--- src/rtl/arp_test_pkg.sv ---
// ============================================================================
// Module  : arp_test_pkg
// Brief   : Shared types, constants and frame builder for the ARP test block.
// Revision: 1.0  initial release
// ============================================================================
`default_nettype none

package arp_test_pkg;

   typedef enum logic [2:0] {
      ST_IDLE = 3'd0,
      ST_PRE  = 3'd1,
      ST_DATA = 3'd2,
      ST_FCS  = 3'd3,
      ST_IFG  = 3'd4
   } arp_state_t;

   localparam logic [15:0] ETH_TYPE_ARP = 16'h0806;
   localparam logic [15:0] ARP_OPER_REQ = 16'h0001;
   localparam logic [31:0] CRC_POLY     = 32'hEDB88320;

   localparam int PREAMBLE_LEN = 8;
   localparam int PAYLOAD_LEN  = 60;
   localparam int FCS_LEN      = 4;

   // Returns the 60-byte broadcast ARP request with byte 0 in bits [7:0].
   function automatic logic [PAYLOAD_LEN*8-1:0] arp_payload(
      input logic [47:0] mac,
      input logic [31:0] sender_ip,
      input logic [31:0] target_ip
   );
      logic [PAYLOAD_LEN*8-1:0] msb_first;
      logic [PAYLOAD_LEN*8-1:0] lsb_first;
      msb_first = {48'hFFFF_FFFF_FFFF, mac, ETH_TYPE_ARP,
                   16'h0001, 16'h0800, 8'h06, 8'h04, ARP_OPER_REQ,
                   mac, sender_ip, 48'h0, target_ip, 144'h0};
      lsb_first = '0;
      for (int i = 0; i < PAYLOAD_LEN; i++) begin
         lsb_first[8*i +: 8] = msb_first[PAYLOAD_LEN*8-1-8*i -: 8];
      end
      return lsb_first;
   endfunction

endpackage

`default_nettype wire

--- src/rtl/crc32_d8.sv ---
// ============================================================================
// Module  : crc32_d8
// Brief   : Byte-parallel reflected CRC-32 next-state function.
// Revision: 1.0  initial release
// ============================================================================
`default_nettype none

module crc32_d8
   import arp_test_pkg::*;
(
   input  logic [31:0] crc_in,
   input  logic [7:0]  d,
   output logic [31:0] crc_out
);

   logic [31:0] w_crc;

   // Data enters LSB first, matching the Ethernet bit order.
   always_comb begin
      w_crc = crc_in;
      for (int i = 0; i < 8; i++) begin
         w_crc = (w_crc >> 1) ^ (((w_crc[0] ^ d[i]) != 1'b0) ? CRC_POLY : 32'h0);
      end
      crc_out = w_crc;
   end

endmodule

`default_nettype wire

--- src/rtl/arp_test_top.sv ---
// ============================================================================
// Module  : arp_test_top
// Brief   : GMII ARP request generator with PHY reset sequencing.
//           ARP_PERIODIC_EN: repeat frames every SEND_PERIOD_CYC, else one per reset.
// Revision: 1.0  initial release
// ============================================================================
`default_nettype none

module arp_test_top
   import arp_test_pkg::*;
#(
   parameter logic [47:0] LOCAL_MAC       = 48'h000A3501FEC0,
   parameter logic [31:0] LOCAL_IP        = 32'hC0A80002,
   parameter logic [31:0] TARGET_IP       = 32'hC0A80003,
   parameter int          PHY_RST_CYC     = 1250,
   parameter int          SEND_PERIOD_CYC = 125000,
   parameter int          IFG_CYC         = 12
) (
   input  logic       userclk2,
   input  logic       sys_rst_n,
   input  logic       resetdone,
   input  logic       link_up,
   output logic       phy_rst_n,
   output logic       led_link,
   output logic [7:0] test_gmii_tx_data,
   output logic       test_gmii_tx_en,
   output logic       test_gmii_tx_err
);

   localparam logic [PAYLOAD_LEN*8-1:0] c_PAYLOAD = arp_payload(LOCAL_MAC, LOCAL_IP, TARGET_IP);
   localparam logic [7:0]  c_PRE_LAST    = 8'(PREAMBLE_LEN - 1);
   localparam logic [7:0]  c_DATA_LAST   = 8'(PAYLOAD_LEN - 1);
   localparam logic [7:0]  c_FCS_LAST    = 8'(FCS_LEN - 1);
   localparam logic [7:0]  c_IFG_LAST    = 8'(IFG_CYC - 1);
   localparam logic [31:0] c_PHY_LAST    = 32'(PHY_RST_CYC - 1);
   localparam logic [31:0] c_PERIOD_LOAD = 32'(SEND_PERIOD_CYC - 1);

   arp_state_t  r_state;
   arp_state_t  w_state_next;
   logic [7:0]  r_cnt;
   logic [31:0] r_phy_cnt;
   logic        r_phy_rst_n;
   logic [31:0] r_period_cnt;
   logic [31:0] r_crc;
   logic [31:0] w_crc_next;
   logic        r_led;
   logic        w_go;
   logic        w_start;
   logic [7:0]  w_tx_data;
   logic [7:0]  w_data_byte;
   logic [7:0]  w_fcs_byte;

   assign w_data_byte = 8'(c_PAYLOAD >> {r_cnt[5:0], 3'b000});
   assign w_fcs_byte  = 8'(r_crc >> {r_cnt[1:0], 3'b000});
   assign w_start     = (r_state == ST_IDLE) && (w_state_next == ST_PRE);

`ifdef ARP_PERIODIC_EN
   assign w_go = r_phy_rst_n && resetdone && (r_period_cnt == 32'd0);
`else
   logic r_sent;

   always_ff @(posedge userclk2 or negedge sys_rst_n) begin
      if (!sys_rst_n) begin
         r_sent <= 1'b0;
      end else if (w_start) begin
         r_sent <= 1'b1;
      end
   end

   assign w_go = r_phy_rst_n && resetdone && (r_period_cnt == 32'd0) && !r_sent;
`endif

   always_ff @(posedge userclk2 or negedge sys_rst_n) begin
      if (!sys_rst_n) begin
         r_phy_cnt   <= 32'd0;
         r_phy_rst_n <= 1'b0;
      end else if (!r_phy_rst_n) begin
         if (r_phy_cnt == c_PHY_LAST) begin
            r_phy_rst_n <= 1'b1;
         end else begin
            r_phy_cnt <= r_phy_cnt + 32'd1;
         end
      end
   end

   always_ff @(posedge userclk2 or negedge sys_rst_n) begin
      if (!sys_rst_n) begin
         r_state <= ST_IDLE;
      end else begin
         r_state <= w_state_next;
      end
   end

   always_comb begin
      w_state_next = r_state;
      w_tx_data    = 8'h00;
      case (r_state)
         ST_IDLE: begin
            if (w_go) w_state_next = ST_PRE;
         end
         ST_PRE: begin
            w_tx_data = (r_cnt == c_PRE_LAST) ? 8'hD5 : 8'h55;
            if (r_cnt == c_PRE_LAST) w_state_next = ST_DATA;
         end
         ST_DATA: begin
            w_tx_data = w_data_byte;
            if (r_cnt == c_DATA_LAST) w_state_next = ST_FCS;
         end
         ST_FCS: begin
            w_tx_data = ~w_fcs_byte;
            if (r_cnt == c_FCS_LAST) w_state_next = ST_IFG;
         end
         ST_IFG: begin
            if (r_cnt == c_IFG_LAST) w_state_next = ST_IDLE;
         end
         default: w_state_next = ST_IDLE;
      endcase
   end

   crc32_d8 u_crc (
      .crc_in  (r_crc),
      .d       (w_tx_data),
      .crc_out (w_crc_next)
   );

   // Period counter loads on frame start so frame starts are exactly one period apart.
   always_ff @(posedge userclk2 or negedge sys_rst_n) begin
      if (!sys_rst_n) begin
         r_cnt        <= 8'd0;
         r_period_cnt <= 32'd0;
         r_crc        <= 32'hFFFF_FFFF;
         r_led        <= 1'b0;
      end else begin
         r_led <= link_up;
         if ((w_state_next != r_state) || (r_state == ST_IDLE)) begin
            r_cnt <= 8'd0;
         end else begin
            r_cnt <= r_cnt + 8'd1;
         end
         if (w_start) begin
            r_period_cnt <= c_PERIOD_LOAD;
         end else if (r_period_cnt != 32'd0) begin
            r_period_cnt <= r_period_cnt - 32'd1;
         end
         if (r_state == ST_PRE) begin
            r_crc <= 32'hFFFF_FFFF;
         end else if (r_state == ST_DATA) begin
            r_crc <= w_crc_next;
         end
      end
   end

   assign phy_rst_n         = r_phy_rst_n;
   assign led_link          = r_led;
   assign test_gmii_tx_data = w_tx_data;
   assign test_gmii_tx_en   = (r_state == ST_PRE) || (r_state == ST_DATA) || (r_state == ST_FCS);
   assign test_gmii_tx_err  = 1'b0;

endmodule

`default_nettype wire

--- config.mk ---
export PLATFORM = asap7
export DESIGN_NAME = arp_test_top
export DESIGN_NICKNAME = d
export VERILOG_FILES = /design/src/rtl/arp_test_pkg.sv /design/src/rtl/crc32_d8.sv /design/src/rtl/arp_test_top.sv
export SDC_FILE = /design/constraint.sdc
export NUM_CORES = 1
export LEC_CHECK = 0
export ABC_AREA = 1
export BUFFER_PORTS_ARGS = -buffer_cell BUFx4_ASAP7_75t_R
export CORE_MARGIN = 1
export CORE_UTILIZATION = 60
export CORNER = BC
export CTS_CLUSTER_DIAMETER = 5
export CTS_CLUSTER_SIZE = 25
export DETAILED_ROUTE_END_ITERATION = 8
export GPL_TIMING_DRIVEN = 0
export PLACE_DENSITY = 0.77
export SETUP_SLACK_MARGIN = 50.0
export SYNTH_ARGS = -nofsm -noshare
export SYNTH_HDL_FRONTEND = slang
export SYNTH_SLANG_ARGS = --single-unit
export TNS_END_PERCENT = 100
--- constraint.sdc ---
# times in ps, capacitances in fF
create_clock -name userclk2 -period 390 [get_ports userclk2]
set_input_delay 58.5 -clock userclk2 [delete_from_list [all_inputs] [get_ports userclk2]]
set_output_delay 58.5 -clock userclk2 [all_outputs]
set_load 5 [all_outputs]
==> results of run 1 <==
==> layout by cell type (no fill, tap or decap), types with 20 or more instances in the layout <==
master,n
NAND3x1,20
NOR2x1,103
AND2x2,40
OA21x2,20
TIEHIx1,110
BUFx2,20
AOI21x1,57
AO21x1,29
OAI21x1,49
DFFASRHQNx1,110
NAND2x1,86
AND3x1,58
INVx1,96
XOR2x2,68
BUFx4,23
==> critical path, cell delays in order, from the launching register on <==
cell,delay (ps)
DFFASRHQNx1,52
INVx2,23
NOR2x1,22
NOR2x1,14
OAI21x1,14
NAND2x1,18
NOR2x1,16
INVx2,10
AOI21x1,9
NOR2x1,24
XOR2x2,42
NOR2x1,12
OAI21x1,25
AOI21x1,16
NOR2x2,8
==> area by class of cell <==
| type | instances | area [µm²] | area share [%] |
|---|---|---|---|
| Buffer | 29 | 3.05 | 2.31 |
| Multi-Input combinational cell | 636 | 70.6 | 53.5 |
| Tap cell | 104 | 3.03 | 2.30 |
| Inverter | 104 | 4.69 | 3.56 |
| Clock inverter | 5 | 0.919 | 0.696 |
| Timing Repair Buffer | 19 | 1.87 | 1.41 |
| Clock buffer | 11 | 1.17 | 0.884 |
| Tie cell | 111 | 4.86 | 3.68 |
| Sequential cell | 110 | 41.7 | 31.6 |
==> timing repair <==
item                                    in CTS  in global routing
endpoints found under the setup margin       0                  8
resized for setup                            0                  1
setup buffers                                0                  5
==> kinds of logic after synthesis <==
family | share of synthesized area [%]
other cells | 0.0728
flops | 34.7
compound gates | 17.8
simple gates | 29.2
buf+inv | 6.43
xor+xnor | 11.8
==> path summary, 6_finish.rpt <==
kind                                start         to  cells past startpoint
worst min-delay path              link_up   led_link                      1
worst max register to register   r_cnt[2]  r_crc[26]                     14
worst min register to register     r_sent     r_sent                      1
min in group asynchronous       sys_rst_n   led_link                      1
worst max-delay path             r_cnt[2]  r_crc[26]                     14
max in group asynchronous       sys_rst_n  r_crc[19]                      1
==> power groups by stage <==
| stage | logic (mW) | clock network, mW | registers, mW |
|---|---|---|---|
| finish | 0.0207 | 0.236 | 0.267 |
| detailed placement | 0.0205 | 0 | 0.276 |
| CTS | 0.0205 | 0.240 | 0.267 |
| global placement | 0.0205 | 0 | 0.276 |
| floorplan | 0.00994 | 0 | 0.275 |
| global route | 0.0228 | 0.251 | 0.267 |
==> stage by stage <==
stage	hold WS (ps)	setup WS (ps)	utilization, %
floorplan	32.7	93.1	-
global placement	37.0	62.8	65.4
detailed placement	37.2	60.2	65.4
CTS	7.17	56.5	66.4
global route	4.66	52.7	66.7
finish	7.90	62.4	66.7
==> registers in the layout, summed over array words and instances, names as in the netlist <==
| name | cells |
|---|---|
| r_crc | 32 |
| r_state | 3 |
| r_phy_cnt | 32 |
| r_sent | 1 |
| r_cnt | 8 |
| r_period_cnt | 32 |
| led_link | 1 |
| phy_rst_n | 1 |
==> layer usage <==
metal	up-vias	GRT usage, %
M7	-	0
M6	0	0
M5	0	1.40
M4	20	2.22
M3	408	20.2
M2	4436	25.9
M1	3034	-
==> metrics.yaml, run 1 <==
gp_congestion: 0.592
vias: 7898
dieArea_um2: 261
startpoint_type: "flop"
drc: 0
wl_m3_um: 1060
dp_cells: 1108
clk_pin_slew_ps: 24
required_ps: 429
wl_per_cell_um: 1.89
ys_types: 36
slew_violations: 0
pwr-share-seq_pct: 51.0
synth.most_common_cell: "DFFASRHQNx1"
grt_max_degree: 111
fin_nets: 1024
worst_pin_slew_ps: 320
power.share.switching_pct: 33.2
cts_hold_buf: 0
cts.sinks: 110
synth_cells: 881
p_leak_nw: 81.6
fin_crit_ps: 328
routed_via_density: 7.00
synthArstFlopShare_pct: 100
netlist_area_um2: 120
num_antenna_cells: 0
p_sw_mw: 0.174
hold_viol: 0
cp.arrival_ps: 367
nFillCells: 1083
grt.overflow.total: 0
rsz0062_at_grt: "no"
highest_layer: "M5"
grt_usage_pct: 10.2
core_area_um2: 198
portBuffers: 14
grt_pass1_wl_um: 3490
dr.first_iter.drc_count: 176
die_w_um: 16.1
clockPowerShare_pct: 45.1
yosysWarnings: 1
pin_count: 16
grt_pass1_vias: 7050
synth_area_leaders: "DFFASRHQNx1, XOR2x2, NOR2x1"
clk_latency_ps: 52
final_area_um2: 132
fin_cells: 1129
wl_m2_um: 849
ir_worst_vdd_mv: 2.38
start_util_pct: 60.7
drv_cap: 0
numCtsBuffers: 9
syn_area_per_cell_um2: 0.136
drive_gt1_share_pct: 24.4
die_h_um: 16.1
cp-end-kind: "flop"
syn2layout_area_growth_pct: 9.79
htree_levels: 3
p_total_mw: 0.523
dr_wl_m4_um: 201
period_share_pct: 84.0
fmax_mhz: 3050
dpl.hpwl_um: 1580
status: "finished, final reports clean"
tns_ps: 0
seq_area_frac_synth_pct: 34.7
core.rowCount: 52
p_int_mw: 0.349
ctsLongestPathBuffers: 2
rrSetupSlack_ps: 62
dpl_cell_area_um2: 129
drt_wl_total_um: 2130
worst-path-max-fanout: 8
critical_path_class: "reg -> reg"
finClkSkew_ps: 5.19
cts_tree: "done"
yosysTopAreaCell: "DFFASRHQNx1"
p_comb_share_pct: 4.0
yosysTopAreaCellShare_pct: 34.7
synth_seq_cells: 110
max_slew_margin_pct: 0.126
hp-class: "in -> reg"
powerDensity_mw_per_mm2: 3970
cts_root_buf: "BUFx4"
firstDrtPassIters: 4
ant_nets: 0
setup_violations: 0
yosys-top-cells-count: "DFFASRHQNx1, NOR2x1, INVx1, NAND2x1, XOR2x2"
synthFlopType: "DFFASRHQNx1"
No activity file was read; power rests on OpenSTA's default activity.
==> inputs of run 2 (changes only) <==
==> constraint.sdc (replaced) <==
# times in ps, capacitances in fF
create_clock -name userclk2 -period 310 [get_ports userclk2]
set_input_delay 46.5 -clock userclk2 [delete_from_list [all_inputs] [get_ports userclk2]]
set_output_delay 46.5 -clock userclk2 [all_outputs]
set_load 5 [all_outputs]
==> run 2 against run 1 <==
Effect of this change:
- first-iteration DRC count down 5.1%
- maximum frequency up 7.6%
- clock-buffer cell count unchanged
- core utilization up 6.6 points
- largest cell class unchanged
- cell area up 9.8%
- global-route usage up 0.80 points
- sequential share of layout area down 2.8 points
- wire length up 10%
- combinational power up 27%
- sequential power up 26%
==> metrics.yaml, run 2 (same netlist as run 1, synthesis figures left out) <==
routed_via_density: 6.85
core_area_um2: 198
cp-end-kind: "flop"
worst_pin_slew_ps: 312
htree_levels: 3
vias: 8370
p_sw_mw: 0.224
grt.overflow.total: 0
grt_pass1_wl_um: 3720
die_h_um: 16.1
start_util_pct: 60.7
fin_nets: 1117
p_int_mw: 0.450
ctsLongestPathBuffers: 2
numCtsBuffers: 9
setup_violations: 0
startpoint_type: "flop"
finClkSkew_ps: 5.49
clk_pin_slew_ps: 26
dpl.hpwl_um: 1600
num_antenna_cells: 0
drc: 0
drv_cap: 0
cp.arrival_ps: 341
drt_wl_total_um: 2350
pwr-share-seq_pct: 49.8
cts_root_buf: "BUFx4"
power.share.switching_pct: 33.2
pin_count: 16
period_share_pct: 98.2
seq_area_um2: 41.7
gp_congestion: 0.585
drive_gt1_share_pct: 34.2
die_w_um: 16.1
hold_viol: 0
grt_util_m4_pct: 2.33
multiInputGateArea_um2: 72.8
wl_per_cell_um: 1.92
fin_crit_ps: 304
ir_worst_vdd_mv: 3.75
critical_path_class: "reg -> reg"
grt_max_degree: 111
powerDensity_mw_per_mm2: 4650
cts.sinks: 110
status: "finished, final reports clean"
p_comb_share_pct: 3.9
rsz0062_at_grt: "yes"
p_leak_nw: 102
grt_pass1_vias: 7495
reg.largest.list: "r_crc x32, r_period_cnt x32, r_phy_cnt x32"
max_slew_margin_pct: 2.51
dpl_cell_area_um2: 129
core.rowCount: 52
final_area_um2: 145
grt_usage_pct: 11.0
firstDrtPassIters: 4
dieArea_um2: 261
slew_violations: 0
grt_util_m2_pct: 27.0
busiest_layer: "M2"
p_total_mw: 0.674
syn2layout_area_growth_pct: 20.6
use_m3_pct: 22.6
portBuffers: 14
ant_nets: 0
clockPowerShare_pct: 46.3
worst-path-max-fanout: 7
fmax_mhz: 3290
required_ps: 347
clk_latency_ps: 53
dr.first_iter.drc_count: 167
nFillCells: 992
cts_tree: "done"
hp-class: "in -> reg"
mostFrequentLayoutCells: "DFFASRHQNx1, TIEHIx1, NOR2x1, INVx1, BUFx3"
-- run 2: cell types whose count changed in the layout (fill, tap and decap cells not counted), moves of 8 or more --
cell / change
INVx1: -11
INVx2: +8
NAND2x1: -12
BUFx6f: +30
NAND2x2: +12
BUFx3: +70
-- run 2: cell type report --
class	instances	area share [%]
clock buffer	11	0.845
tap	104	2.09
timing repair buffer	112	8.06
inverter	104	3.39
buffer	29	2.57
sequential	110	28.8
tie	111	3.35
clock inverter	5	0.694
multi-input combinational	636	50.2
-- run 2: layer usage --
| metal | vias to the layer above | wire length [µm] |
|---|---|---|
| M7 | - | 0 |
| M6 | 0 | 0 |
| M5 | 0 | 34 |
| M4 | 30 | 223 |
| M3 | 435 | 1210 |
| M2 | 4689 | 884 |
| M1 | 3216 | - |
-- run 2: worst paths after layout --
kind                           start              end  slack (ps)  cells past startpoint
max                         r_cnt[0]        r_crc[17]           6                     13
min                          link_up         led_link           6                      2
max reg2reg                 r_cnt[0]        r_crc[17]           6                     13
min reg2reg                   r_sent           r_sent          38                      1
max in group asynchronous  sys_rst_n        r_crc[27]         146                      1
min in group asynchronous  sys_rst_n  r_period_cnt[8]          15                      1
-- run 2: per-stage QoR --
step	std cells	setup WS, ps	TNS, ps	utilization [%]	hold slack [ps]
after floorplan	990	16.3	0	-	20.7
after global placement	1108	-11.6	-81.5	65.4	36.8
after detailed placement	1108	-11.0	-74.3	65.4	37.1
after CTS	1197	10.8	0	71.3	6.38
after global routing	1222	-0.258	-0.258	73.2	3.54
final	1222	5.67	0	73.2	6.18
-- run 2: power groups by stage --
stage | clock (mW) | sequential (mW) | combinational [mW]
CTS | 0.316 | 0.335 | 0.0261
finish | 0.312 | 0.336 | 0.0263
floorplan | 0 | 0.346 | 0.0125
global placement | 0 | 0.347 | 0.0258
detailed placement | 0 | 0.347 | 0.0258
global route | 0.330 | 0.336 | 0.0289
-- run 2: repair_timing --
item | in CTS | in global routing
setup buffers | 69 | 23
cloned | 3 | 2
endpoints found under the hold margin | 1 | 0
setup endpoints to repair | 76 | 76
pin swaps | 59 | 42
resized for setup | 57 | 38
hold buffers | 1 | 0
-- run 2: critical path: stages, from the launching register on --
cell and delay (ps):
DFFASRHQNx1 46, BUFx6f 20, BUFx12f 17, BUFx12f 17
NOR2x1 9, OAI21x1 10, NAND2x1 14, OAI21x1 9
NOR2x1 12, XOR2x2 33, XOR2x2 40, XOR2x2 25
XOR2x1 19, AOI21x1 10
